**config.mk**
```make
export PLATFORM = ihp-sg13g2
export DESIGN_NAME = forward_ctrl_dual
export DESIGN_NICKNAME = d
export VERILOG_FILES = /design/src/rtl/forward_ctrl_dual.sv
export SDC_FILE = /design/constraint.sdc
export NUM_CORES = 1
export LEC_CHECK = 0
export BUFFER_PORTS_ARGS = -buffer_cell sg13g2_buf_4
export CORE_UTILIZATION = 24
export CTS_CLUSTER_DIAMETER = 30
export DETAILED_ROUTE_END_ITERATION = 10
export PLACE_DENSITY = 0.52
export RECOVER_POWER = 100
export SLEW_MARGIN = 20
export SYNTH_ARGS = -nofsm -noshare
export SYNTH_HDL_FRONTEND = slang
export SYNTH_SLANG_ARGS = --single-unit
```
**constraint.sdc**
```tcl
create_clock -name clk -period 1.1 [get_ports clk]
set_input_delay 0.11 -clock clk [delete_from_list [all_inputs] [get_ports clk]]
set_output_delay 0.11 -clock clk [all_outputs]
set_load 0.1 [all_outputs]
```
**src/rtl/forward_ctrl_dual.sv**
```systemverilog
// Dual-issue hazard unit: tracks per-lane destination tags through E/M/W, picks operand
// forwarding selects in D and registers them into E, stalls on load-use, flushes on mispredict.
module forward_ctrl_dual #(
    parameter int STALL_CYCLES = 1
) (
    input  logic       clk,
    input  logic       reset,
    input  logic       Valid_D,
    input  logic [4:0] Rs1A_D,
    input  logic [4:0] Rs2A_D,
    input  logic [4:0] Rs1B_D,
    input  logic [4:0] Rs2B_D,
    input  logic [4:0] RdA_D,
    input  logic [4:0] RdB_D,
    input  logic       RegWriteA_D,
    input  logic       RegWriteB_D,
    input  logic       LoadA_D,
    input  logic       LoadB_D,
    input  logic       Flush_E,
    output logic       StallF,
    output logic       StallD,
    output logic       FlushD,
    output logic       FlushE,
    output logic [1:0] ForwardA1_E,
    output logic [1:0] ForwardA2_E,
    output logic [1:0] ForwardB1_E,
    output logic [1:0] ForwardB2_E,
    output logic [3:0] ForwardLane_E,
    output logic       dbg_state
);

    typedef enum logic {RUN = 1'b0, HOLD = 1'b1} state_t;

    typedef struct packed {
        logic       valid;
        logic [4:0] rd;
        logic       regwrite;
        logic       load;
    } tag_t;

    tag_t e_a, e_b, m_a, m_b, w_a, w_b;
    tag_t d_a, d_b;
    state_t state, state_n;
    logic [1:0] cnt, cnt_n;
    logic started, flush, load_use, stall, advance;
    logic [2:0] sel_a1, sel_a2, sel_b1, sel_b2;
    logic unused_tags;

    function automatic logic hit(input tag_t t, input logic [4:0] rs);
        return t.valid && t.regwrite && (t.rd == rs) && (rs != 5'd0);
    endfunction

    // Returns {lane, select}; E-stage producers (value in M on entry) beat M-stage ones,
    // and lane B is the younger instruction within a stage.
    function automatic logic [2:0] pick(input logic [4:0] rs, input tag_t ea, input tag_t eb,
                                        input tag_t ma, input tag_t mb);
        logic [2:0] r;
        r = 3'b000;
        if (hit(eb, rs))      r = 3'b110;
        else if (hit(ea, rs)) r = 3'b010;
        else if (hit(mb, rs)) r = 3'b101;
        else if (hit(ma, rs)) r = 3'b001;
        return r;
    endfunction

    function automatic logic load_hit(input tag_t t, input logic [4:0] a1, input logic [4:0] a2,
                                      input logic [4:0] b1, input logic [4:0] b2);
        return t.load && (hit(t, a1) || hit(t, a2) || hit(t, b1) || hit(t, b2));
    endfunction

    assign d_a = '{valid: Valid_D, rd: RdA_D, regwrite: RegWriteA_D, load: LoadA_D};
    assign d_b = '{valid: Valid_D, rd: RdB_D, regwrite: RegWriteB_D, load: LoadB_D};

    assign sel_a1 = pick(Rs1A_D, e_a, e_b, m_a, m_b);
    assign sel_a2 = pick(Rs2A_D, e_a, e_b, m_a, m_b);
    assign sel_b1 = pick(Rs1B_D, e_a, e_b, m_a, m_b);
    assign sel_b2 = pick(Rs2B_D, e_a, e_b, m_a, m_b);

    // Nothing reacts until one full clock after reset release.
    assign flush    = started && Flush_E;
    assign load_use = started && Valid_D &&
                      (load_hit(e_a, Rs1A_D, Rs2A_D, Rs1B_D, Rs2B_D) ||
                       load_hit(e_b, Rs1A_D, Rs2A_D, Rs1B_D, Rs2B_D));

    always_comb begin
        state_n = state;
        cnt_n   = cnt;
        stall   = 1'b0;
        if (flush) begin
            state_n = RUN;
            cnt_n   = 2'd0;
        end else begin
            case (state)
                RUN: begin
                    if (load_use) begin
                        stall = 1'b1;
                        if (STALL_CYCLES > 1) begin
                            state_n = HOLD;
                            cnt_n   = 2'(STALL_CYCLES - 1);
                        end
                    end
                end
                HOLD: begin
                    stall = 1'b1;
                    cnt_n = cnt - 2'd1;
                    if (cnt <= 2'd1) state_n = RUN;
                end
                default: state_n = RUN;
            endcase
        end
    end

    assign advance   = !stall && !flush;
    assign StallF    = stall;
    assign StallD    = stall;
    assign FlushD    = flush;
    assign FlushE    = stall || flush;
    assign dbg_state = state;

    always_ff @(posedge clk or posedge reset) begin
        if (reset) begin
            started       <= 1'b0;
            state         <= RUN;
            cnt           <= 2'd0;
            e_a           <= '0;
            e_b           <= '0;
            m_a           <= '0;
            m_b           <= '0;
            w_a           <= '0;
            w_b           <= '0;
            ForwardA1_E   <= 2'b00;
            ForwardA2_E   <= 2'b00;
            ForwardB1_E   <= 2'b00;
            ForwardB2_E   <= 2'b00;
            ForwardLane_E <= 4'b0000;
        end else begin
            started <= 1'b1;
            state   <= state_n;
            cnt     <= cnt_n;
            e_a     <= advance ? d_a : '0;
            e_b     <= advance ? d_b : '0;
            m_a     <= e_a;
            m_b     <= e_b;
            w_a     <= m_a;
            w_b     <= m_b;
            if (advance && Valid_D) begin
                ForwardA1_E   <= sel_a1[1:0];
                ForwardA2_E   <= sel_a2[1:0];
                ForwardB1_E   <= sel_b1[1:0];
                ForwardB2_E   <= sel_b2[1:0];
                ForwardLane_E <= {sel_b2[2], sel_b1[2], sel_a2[2], sel_a1[2]};
            end else begin
                ForwardA1_E   <= 2'b00;
                ForwardA2_E   <= 2'b00;
                ForwardB1_E   <= 2'b00;
                ForwardB2_E   <= 2'b00;
                ForwardLane_E <= 4'b0000;
            end
        end
    end

    // W tags only complete the pipeline picture; no decision reads them.
    assign unused_tags = ^{w_a, w_b, m_a.load, m_b.load};

endmodule

```
==> key figures, run 1 <==
Status
  • Outcome: complete, but fails checks
  • Failing checks: negative setup slack

STA
  • Final hold viol count: 0
  • Final Critical Period: 1.52 ns
  • Final Skew: 0.00554 ns
  • Worst relative slew slack: ~83%
  • Max-slew violations: 0
  • Slew @ Worst Pin: about 0.44 ns
  • Max-fanout violation count: 0
  • Final setup fails: 30
  • WHS: 0.0865 ns
  • Slack of the critical path: -0.417 ns
  • Max frequency: about 660 MHz
  • Period utilization: 138%
  • RSZ-0062 raised after global routing: true

Die
  • Rows: 36
  • Die width: around 180 um
  • Initial Util: approximately a quarter
  • DIE HEIGHT: 176 um
  • Tap Cells: 0
  • Die ar.: ~30000 um2
  • Num ports: 55
  • Floorplan core area: about 19000 um2

Synthesis
  • Yosys reg bits: 44
  • Synth Area per Inst: around 16 um2
  • Synth Cell Area: between 4000 and 5000 um2
  • Area contributors post-synth: dfrbpq_1, xor2_1, xnor2_1
  • Post-Syn Nets: between 300 and 400
  • XOR/XNOR Fraction of Synth Area: about a fifth
  • Most frequent cells after synthesis: dfrbpq_1, xor2_1, nand2_1
  • Yosys warning total: 1
  • Mapped Cells: around 290
  • Simple-Gate Fraction of Synth Area: 23.1%
  • Share of the synthesized area in the top cell type: around 45%
  • Complex-gate fraction of the synthesized area: 8.11%
  • Top_reg_cell synth: dfrbpq_1
  • Post-synthesis sequential area ratio: 45.3%
  • Post-synthesis mux area share: 0%
  • Main combinational cell family by area after synthesis: simple AND/OR/NAND/NOR gates
  • Synth area leader: dfrbpq_1
  • Yosys cell types: 25

Routing
  • Drt pass-1 iters: 4
  • Final ANT Viol Nets: 0
  • Via count: between 2000 and 2500
  • Drt drc: 0
  • Final wirelength: ~12000 um
  • Drt wl/cell: 26.9 um
  • DR iter-0 viols: ~120
  • Vias per cell: between 5 and 6

Clock network
  • CTS Buf Count: 9
  • Clock sink count: 44
  • CTS root buf: buf_8
  • H-Tree Depth: 3
  • CTS tree: done
  • Later-pin clock latency in the skew report: ~0.17 ns
  • CTS max path bufs: 2
  • Cts hold-fix bufs: 0
  • Clk slew on worst S/H paths: around 0.030 ns

Global route
  • Gr usage total: under 10%
  • Initial antenna violation count: 0
  • Largest net degree at the start of global routing: 9
  • Gr ovfl total: 0
  • Vias in the first global route: between 2000 and 3000
  • First-pass GRT wire length: approximately 18000 um

Setup path
  • Slowest CP cell: dfrbpq_1
  • CP Capture Type: output port
  • Reg2reg start: e_b[2]$_DFF_PP0_
  • Arrival @ worst endpoint: approximately 1.4 ns
  • Slowest stage delay, CP: 0.26 ns
  • Critical Path, Cell by Cell: xor2_1, nor4_2, a22oi_1, nand2_1, a221oi_1, nor2_2, buf_8
  • WP data required: slightly below 1 ns
  • Critical path class: reg2out
  • Startpoint class of the critical path: flop
  • CP Launch Point: e_b[2]$_DFF_PP0_
  • Critical-path maximum fanout: 5
  • Register-to-register setup slack: -0.34 ns

Power and ir drop
  • Int Pwr: 3.17 mW
  • Clock power share: roughly 27%
  • Peak VDD IR: between 10000 and 15000 uV
  • Switching part of the total: 19.3%
  • Leak pwr: 805 nW
  • Switch Pwr: around 0.76 mW
  • Reg power frac: between 50% and 60%
  • Combinational share of power: approximately 14%
  • Cell Pwr Density: about 580 nW/um2

Hold path
  • Hold wc startpoint: RdA_D[3]
  • Hold WC Path Type: in2reg

Cells and area
  • Share of cells above drive strength 1: a little over a quarter
  • Antenna diode count: 0
  • Layout Nets: 467
  • Final Non-Filler Cells: approximately 430
  • # fillers: between 1000 and 1500
  • Area delta synth->final: 41.6%
  • Final Instance Area: 6740 um2

Flow run
  • Max cap viols: 0

Placement
  • GPL Wtd Cong: around 0.46
  • DP Cell Count: between 400 and 500
  • HPWL after detailed placement: 9640 um
  • Area after DPL: between 6000 and 7000 um2
  • Port bufs: 54
-- routing by layer --
layer / GRT usage [%] / share of wire [%] / wire, um / vias up
Metal5: 0 / 0.20 / 23 / -
Metal4: 0 / 3.1 / 365 / 3
Metal3: 7.67 / 40 / 4690 / 55
Metal2: 14.3 / 57 / 6600 / 1052
Metal1: - / - / - / 1305
-- worst max-delay path, delay by kind of cell (launching register included) --
family | cells | cell delay, ns
buf+inv | 1 | 0.13
flops | 1 | 0.26
simple gates | 3 | 0.30
compound gates | 2 | 0.38
xor+xnor | 1 | 0.17
-- flip-flops by register name, indices dropped and copies added, names as in the netlist --
name / count
ForwardB1_E: 2
cnt: 2
e_a: 8
m_b: 6
started: 1
dbg_state: 1
ForwardLane_E: 4
ForwardB2_E: 2
ForwardA1_E: 2
ForwardA2_E: 2
e_b: 7
m_a: 7
-- power groups by stage --
stage	sequential, mW	combinational (mW)	clock [mW]
floorplan	2.30	0.257	0
global placement	2.32	0.506	0
detailed placement	2.32	0.518	0
CTS	2.30	0.540	1.11
global route	2.31	0.601	1.17
finish	2.30	0.552	1.07
-- cell type report --
cell class              count  area, um2  area share (%)
inverters                  22        125            1.86
flip-flops and latches     44       2170            32.2
clock inverters             4       21.8           0.323
repair buffers            135       1600            23.7
tie cells                   1       7.26           0.108
multi-input cells         216       2580            38.3
clock buffers              12        234            3.47
-- path summary, 6_finish.rpt --
path	end	cells after the start
worst max-delay path	StallD	7
min in group asynchronous	e_a[0]$_DFF_PP0_	2
max in group asynchronous	m_b[3]$_DFF_PP0_	4
worst min-delay path	e_a[5]$_DFF_PP0_	2
worst max register to register	e_b[4]$_DFF_PP0_	9
worst min register to register	m_a[1]$_DFF_PP0_	0
-- metrics by stage --
| step | total power, mW | setup WS, ns | util, % | setup TNS (ns) |
|---|---|---|---|---|
| 5_1_grt | 4.08 | -0.561 | 35.4 | -13.21 |
| 4_1_cts | 3.95 | -0.433 | 35.5 | -9.94 |
| 6_report | 3.93 | -0.417 | 35.4 | -9.37 |
| 2_1_floorplan | 2.56 | -0.319 | - | -0.728 |
| 3_5_place_dp | 2.84 | -0.417 | 33.0 | -9.90 |
| 3_3_place_gp | 2.82 | -0.413 | 33.0 | -9.73 |
-- kinds of logic after synthesis --
logic type,count (synthesis)
compound gates,32
flops,44
buf+inv,28
other cells,1
simple gates,120
xor+xnor,64
-- cell usage in the layout (no fill, tap or decap), types with 16 or more instances in the layout --
| cell type | n |
|---|---|
| buf_1 | 72 |
| xor2_1 | 44 |
| buf_4 | 39 |
| dfrbpq_1 | 34 |
| nand2_1 | 32 |
| inv_1 | 25 |
| and2_1 | 21 |
| xnor2_1 | 20 |
| buf_8 | 16 |
-- timing repair --
action                                  in CTS  in global routing
setup buffers                               43                  3
pin swaps                                   21                 19
endpoints found under the setup margin      30                 30
resized for setup                           17                 16
endpoints found under the hold margin        0                  0
Note: power is estimated with default switching activity, not from simulation.
==> inputs of run 2 (changes only) <==
CELL_PAD_IN_SITES_DETAIL_PLACEMENT = 1   (was default)
CELL_PAD_IN_SITES_GLOBAL_PLACEMENT = 1   (was default)
PLACE_DENSITY = 0.6   (was 0.52)
SKIP_LAST_GASP = 1   (was default)
==> run 2 against run 1 <==
The flow still finishes with violations (negative setup slack). Setup slack improved by 0.0026 ns. Non-clock buffer count rose by 16. First-iteration DRC count is 33% higher. Hold slack improved by 0.00055 ns. Critical path depth did not move. Total power shrank 0.42%. Sequential power barely moved. Register-to-register slack got worse by 0.03 ns.
==> key figures, run 2 (synthesis gave the netlist of run 1 again) <==
Power and ir drop
  • Leak pwr: 771 nW (-4.2%)
  • Peak VDD IR: 5080 uV (-63%)
  • Clock power share: 27.2% (-0.2 points)
  • Combinational share of power: 13.9% (-0.2 points)
  • Switch Pwr: 0.754 mW (-0.44%)
  • Cell Pwr Density: 579 nW/um2 (-0.60%)
  • Int Pwr: 3.15 mW (-0.41%)
  • Reg power frac: 58.9% (+0.3 points)
  • Switching part of the total: 19.3% (about the same)

Routing
  • Drt wl/cell: 28.4 um (+5.6%)
  • Vias per cell: 5.58 (+0.32%)
  • Drt pass-1 iters: 4 (unchanged)
  • Final ANT Viol Nets: 0 (unchanged)
  • Drt drc: 0 (unchanged)
  • Via count: 2512 (+4.0%)
  • DR iter-0 viols: 161 (+33%)
  • Final wirelength: 12800 um (+9.5%)

STA
  • Slack of the critical path: -0.414 ns (+0.00261 ns)
  • Final Critical Period: 1.51 ns (-0.00261 ns)
  • Slew @ Worst Pin: 0.435 ns (-0.00331 ns)
  • Period utilization: 138% (-0.24 points)
  • Max-fanout violation count: 0 (unchanged)
  • Final setup fails: 30 (unchanged)
  • RSZ-0062 raised after global routing: true
  • Final hold viol count: 0 (unchanged)
  • Worst relative slew slack: 82.7% (+0.13 points)
  • Max-slew violations: 0 (unchanged)
  • Max frequency: 660 MHz (+0.17%)
  • Final Skew: 0.00368 ns (-0.00186 ns)

Global route
  • Largest net degree at the start of global routing: 9 (unchanged)
  • Gr usage total: 5.84% (+0.54 points)
  • First-pass GRT wire length: 20000 um (+9.7%)
  • Gr ovfl total: 0 (unchanged)
  • Gr busiest metal: Metal2
  • GR Util Metal3: 8.41% (+0.74 points)
  • Metal4 usage: 0.117% (+0.12 points)
  • Initial antenna violation count: 0 (unchanged)
  • Metal2 Track Usage GR: 15.7% (+1.4 points)
  • Vias in the first global route: 2754 (+5.0%)

Die
  • Tap Cells: 0 (unchanged)
  • Initial Util: 25.0% (unchanged)
  • Die ar.: 30900 um2 (unchanged)
  • Rows: 36 (unchanged)
  • Floorplan core area: 19100 um2 (unchanged)
  • DIE HEIGHT: 176 um (unchanged)
  • Num ports: 55 (unchanged)
  • Die width: 176 um (unchanged)

Cells and area
  • Post-layout util: 35.4% (+0.067 points)
  • Share of cells above drive strength 1: 24.7% (-1.4 points)
  • Most common library cell in the layout ignoring fill and taps: buf_1
  • Most frequent cells in the layout: buf_1, xor2_1, buf_4
  • Max FFs per register: 8 (unchanged)
  • Largest Register: e_a
  • Layout Nets: 483 (+3.4%)
  • Final Instance Area: 6760 um2 (+0.19%)
  • Antenna diode count: 0 (unchanged)
  • Area delta synth->final: 41.9%
  • # fillers: 1381 (+8.4%)
  • Largest registers: e_a: 8 flops, e_b: 7 flops, m_a: 7 flops

Clock network
  • Cts hold-fix bufs: 0 (unchanged)
  • Clock sink count: 44 (unchanged)
  • CTS tree: done
  • Clk slew on worst S/H paths: 0.03 ns (about the same)
  • H-Tree Depth: 3 (unchanged)
  • CTS Buf Count: 9 (unchanged)
  • Later-pin clock latency in the skew report: 0.17 ns (about the same)
  • CTS max path bufs: 2 (unchanged)
  • CTS root buf: buf_8

Hold path
  • Hold WC Path Type: in2reg

Setup path
  • Critical Path, Cell by Cell: or2_1, a221oi_1, a22oi_1, nand2_1, a221oi_1, nor2_2, buf_8
  • CP Capture Type: output port
  • Slowest CP cell: dfrbpq_2
  • Critical path class: reg2out
  • WP buf/inv: 1 (unchanged)
  • Slowest stage delay, CP: 0.26 ns (about the same)
  • Startpoint class of the critical path: flop
  • Arrival @ worst endpoint: 1.40 ns (about the same)
  • WP data required: 0.99 ns (about the same)
  • Cell family with most CP delay: compound AO/OA/AOI/OAI gates
  • Critical-path maximum fanout: 7 (+2)
  • Most used cell, CP: a221oi_1

Placement
  • GPL Wtd Cong: 0.473 (+2.1%)
  • HPWL after detailed placement: 10500 um (+8.8%)
  • Port bufs: 54 (unchanged)
  • Area after DPL: 6280 um2 (-0.23%)

Status
  • Outcome: complete, but fails checks
  • Failing checks: negative setup slack

Flow run
  • Max cap viols: 0 (unchanged)
run 2: layout make-up:
cell class	count	area (um2)	share of cell area, %
clock buffers	12	234	3.46
tie cells	1	7.26	0.107
flip-flops and latches	44	2180	32.2
inverters	22	132	1.96
repair buffers	151	1610	23.9
multi-input cells	216	2570	38.0
clock inverters	4	21.8	0.322
run 2: worst paths after layout:
path	start	end	slack, ns	cells past startpoint
setup reg to reg	e_a[7]$_DFF_PP0_	e_b[6]$_DFF_PP0_	-0.37	12
setup / recovery	e_a[4]$_DFF_PP0_	StallD	-0.41	7
max in group asynchronous	reset	ForwardLane_E[0]$_DFF_PP0_	0.32	4
hold reg to reg	e_a[1]$_DFF_PP0_	m_a[1]$_DFF_PP0_	0.21	0
min in group asynchronous	reset	e_b[0]$_DFF_PP0_	0.45	3
hold / removal	RegWriteA_D	e_a[1]$_DFF_PP0_	0.09	2
run 2: power by group through the flow:
| stage | logic, mW | clock network [mW] | registers (mW) |
|---|---|---|---|
| after floorplan | 0.257 | 0 | 2.30 |
| after global placement | 0.499 | 0 | 2.32 |
| after detailed placement | 0.514 | 0 | 2.32 |
| after CTS | 0.535 | 1.10 | 2.31 |
| after global routing | 0.594 | 1.16 | 2.31 |
| final | 0.543 | 1.06 | 2.30 |
run 2: layer usage:
metal | vias up | part of all wire, % | routed length (um)
Metal5 | - | 0 | 0
Metal4 | 0 | 3.5 | 445
Metal3 | 49 | 40 | 5090
Metal2 | 1126 | 57 | 7250
Metal1 | 1337 | - | -
run 2: repair_timing:
item                                    CTS  global route
gates cloned                              0             0
gates resized for setup                  20             7
setup buffers                            90             6
pin swaps                                19            10
endpoints found under the setup margin   30            30
run 2: per-stage QoR:
stage | hold WS (ns) | TNS [ns] | total power [mW] | setup WS, ns | std cells
after floorplan | 0.193 | -0.728 | 2.56 | -0.319 | 289
final | 0.0871 | -9.34 | 3.91 | -0.414 | 450
after global routing | 0.0680 | -12.92 | 4.07 | -0.549 | 450
after CTS | 0.0721 | -10.98 | 3.94 | -0.438 | 445
after global placement | 0.198 | -9.62 | 2.82 | -0.383 | 418
after detailed placement | 0.201 | -10.04 | 2.84 | -0.390 | 418
==> inputs of run 3 (changes only) <==
--- a/config.mk
+++ b/config.mk
@@ -12,4 +12,5 @@
 export CTS_CLUSTER_DIAMETER = 30
 export DETAILED_ROUTE_END_ITERATION = 10
+export HOLD_SLACK_MARGIN = 0.12
 export PLACE_DENSITY = 0.6
 export RECOVER_POWER = 100
==> constraint.sdc (replaced) <==
create_clock -name clk -period 1.1 [get_ports clk]
set_input_delay 0.165 -clock clk [delete_from_list [all_inputs] [get_ports clk]]
set_output_delay 0.165 -clock clk [all_outputs]
set_load 0.1 [all_outputs]
==> run 3 against run 2 <==
The run still ends with negative setup slack unresolved. Total power is 0.75% higher. Sequential power hardly changed. Hold slack better by 0.053 ns. Wire length is 0.88% higher. Cell area is 2.8% higher. Critical path depth stayed put. Non-clock buffer count is 4 higher. Combinational power is 6.4% higher. Clock power hardly changed. Setup slack worse by 0.079 ns. Critical endpoint is now StallF. Largest cell class unchanged.
==> key figures, run 3 (synthesis gave the netlist of run 1 again) <==
Power and ir drop
  • Leak pwr: 761 nW (-1.3%)
  • Cell Pwr Density: 567 nW/um2 (-2.0%)
  • Peak VDD IR: 15400 uV (+200%)

Die
  • Initial Util: 25.0% (unchanged)
  • Die ar.: 30900 um2 (unchanged)
  • Rows: 36 (unchanged)
  • DIE HEIGHT: 176 um (unchanged)
  • Die width: 176 um (unchanged)
  • Tap Cells: 0 (unchanged)
  • Num ports: 55 (unchanged)
  • Floorplan core area: 19100 um2 (unchanged)

Setup path
  • Slowest CP cell: a221oi_1
  • Most used cell, CP: a221oi_1
  • WP data required: 0.94 ns (-0.05 ns)
  • CP Capture Type: output port
  • Startpoint class of the critical path: flop
  • Critical-path maximum fanout: 5 (-2)
  • CP Launch Point: e_a[6]$_DFF_PP0_
  • Worst r2r dst: e_a[0]$_DFF_PP0_
  • Critical Path End: StallF
  • Reg2reg start: e_a[6]$_DFF_PP0_
  • Slowest stage delay, CP: 0.24 ns (-0.02 ns)
  • Arrival @ worst endpoint: 1.43 ns (+0.03 ns)
  • R2r worst-path depth: 10 (-2)
  • Critical path class: reg2out
  • Register-to-register setup slack: -0.43 ns (-0.06 ns)
  • Critical Path, Cell by Cell: xor2_1, a221oi_1, a22oi_1, nand2_1, a221oi_1, nor2_2, buf_8

Cells and area
  • Share of cells above drive strength 1: 28.9% (+4.2 points)
  • Layout Nets: 487 (+0.83%)
  • Most frequent cells in the layout: buf_1, buf_4, xor2_1
  • Largest Register: e_a
  • Most common library cell in the layout ignoring fill and taps: buf_1
  • Final Instance Area: 6940 um2 (+2.8%)
  • Largest registers: e_a: 8 flops, e_b: 7 flops, m_a: 7 flops
  • # fillers: 1383 (+0.14%)
  • Area delta synth->final: 45.8%
  • Antenna diode count: 0 (unchanged)
  • Max FFs per register: 8 (unchanged)
  • Final Non-Filler Cells: 454 (+0.89%)

STA
  • Final setup fails: 30 (unchanged)
  • Final Skew: 0.00390 ns (+0.000214 ns)
  • Final hold viol count: 0 (unchanged)
  • Period utilization: 145% (+7.2 points)
  • Slack of the critical path: -0.494 ns (-0.0795 ns)
  • Setup TNS: -11.23 ns (-1.89 ns)
  • Final Critical Period: 1.59 ns (+0.0795 ns)
  • Worst relative slew slack: 88.7% (+6.0 points)
  • Max frequency: 627 MHz (-5.0%)
  • Max-fanout violation count: 0 (unchanged)
  • Max-slew violations: 0 (unchanged)
  • Slew @ Worst Pin: 0.284 ns (-0.150 ns)
  • RSZ-0062 raised after global routing: true

Placement
  • DP Worst Slack: -0.516 ns (-0.126 ns)
  • Area after DPL: 6330 um2 (+0.75%)
  • Port bufs: 54 (unchanged)
  • GPL Wtd Cong: 0.468 (-1.1%)
  • DP Cell Count: 417 (-0.24%)
  • HPWL after detailed placement: 10500 um (+0.41%)

Status
  • Failing checks: negative setup slack
  • Outcome: complete, but fails checks

Clock network
  • Later-pin clock latency in the skew report: 0.17 ns (about the same)
  • CTS max path bufs: 2 (unchanged)
  • Clk slew on worst S/H paths: 0.03 ns (about the same)
  • H-Tree Depth: 3 (unchanged)
  • CTS root buf: buf_8
  • Clock sink count: 44 (unchanged)
  • CTS tree: done
  • CTS Buf Count: 9 (unchanged)

Routing
  • Routed wl Metal3: 5180 um (+1.8%)
  • Metal2 Wirelength: 7520 um (+3.7%)
  • Final wirelength: 12900 um (+0.88%)
  • Vias per cell: 5.55 (-0.60%)
  • DR iter-0 viols: 159 (-1.2%)
  • Via count: 2519 (+0.28%)
  • Final ANT Viol Nets: 0 (unchanged)
  • Top layer in use: Metal4
  • Metal4 wire length: 199 um (-55%)
  • Drt pass-1 iters: 6 (+2)
  • Drt drc: 0 (unchanged)
  • Drt wl/cell: 28.4 um (about the same)

Global route
  • Largest net degree at the start of global routing: 9 (unchanged)
  • Gr ovfl total: 0 (unchanged)
  • Initial antenna violation count: 0 (unchanged)
  • Vias in the first global route: 2711 (-1.6%)
  • First-pass GRT wire length: 19700 um (-1.6%)
  • Gr usage total: 5.80% (-0.041 points)

Flow run
  • Max cap viols: 0 (unchanged)

Hold path
  • Hold WC Path Type: in2reg
-- run 3: worst min-delay path by stage --
stage	startpoint	end	slack, ns	cells past startpoint
4_1_cts	RdB_D[3]	e_b[5]$_DFF_PP0_	0.13	2
5_1_grt	RdB_D[1]	e_b[3]$_DFF_PP0_	0.12	2
6_report	RdB_D[1]	e_b[3]$_DFF_PP0_	0.14	2
3_3_place_gp	e_b[1]$_DFF_PP0_	m_b[1]$_DFF_PP0_	0.20	0
3_5_place_dp	e_a[1]$_DFF_PP0_	m_a[1]$_DFF_PP0_	0.20	0
2_1_floorplan	e_a[1]$_DFF_PP0_	m_a[1]$_DFF_PP0_	0.19	0
-- run 3: layer usage --
layer | global-route usage [%] | up-vias
Metal5 | 0 | -
Metal4 | 0 | 0
Metal3 | 8.33 | 40
Metal2 | 15.7 | 1134
Metal1 | - | 1345
-- run 3: timing repair --
item / 4_1_cts / 5_1_grt
pin swaps: 22 / 21
hold buffers: 0 / 1
hold endpoints to repair: 0 / 1
gates resized for setup: 16 / 15
setup buffers: 35 / 11
gates cloned: 0 / 0
setup endpoints to repair: 30 / 30
-- run 3: layout make-up --
class | instances | area, um2 | area share (%)
Timing Repair Buffer | 155 | 1800 | 26.0
Clock buffer | 12 | 234 | 3.37
Clock inverter | 4 | 21.8 | 0.314
Multi-Input combinational cell | 216 | 2580 | 37.1
Tie cell | 1 | 7.26 | 0.105
Sequential cell | 44 | 2170 | 31.3
Inverter | 22 | 125 | 1.80
-- run 3: through the flow --
step | total power, mW | hold WS, ns | utilization (%)
5_1_grt | 4.08 | 0.120 | 36.4
2_1_floorplan | 2.56 | 0.193 | -
6_report | 3.94 | 0.140 | 36.4
4_1_cts | 3.94 | 0.129 | 35.9
3_3_place_gp | 2.83 | 0.196 | 33.2
3_5_place_dp | 2.84 | 0.197 | 33.2
-- run 3: power breakdown --
part | internal (mW) | total, mW | switching, mW
clock network | 0.642 | 1.06 | 0.420
registers | 2.23 | 2.30 | 0.0643
logic | 0.303 | 0.578 | 0.275
-- run 3: worst max-delay path: cells and delay by family (launching register included) --
kind | cells | cell delay [ns]
AND/OR/NAND/NOR | 2 | 0.23
flip-flops | 1 | 0.23
XOR/XNOR | 1 | 0.15
buffers and inverters | 1 | 0.13
AO/OA/AOI/OAI | 3 | 0.51
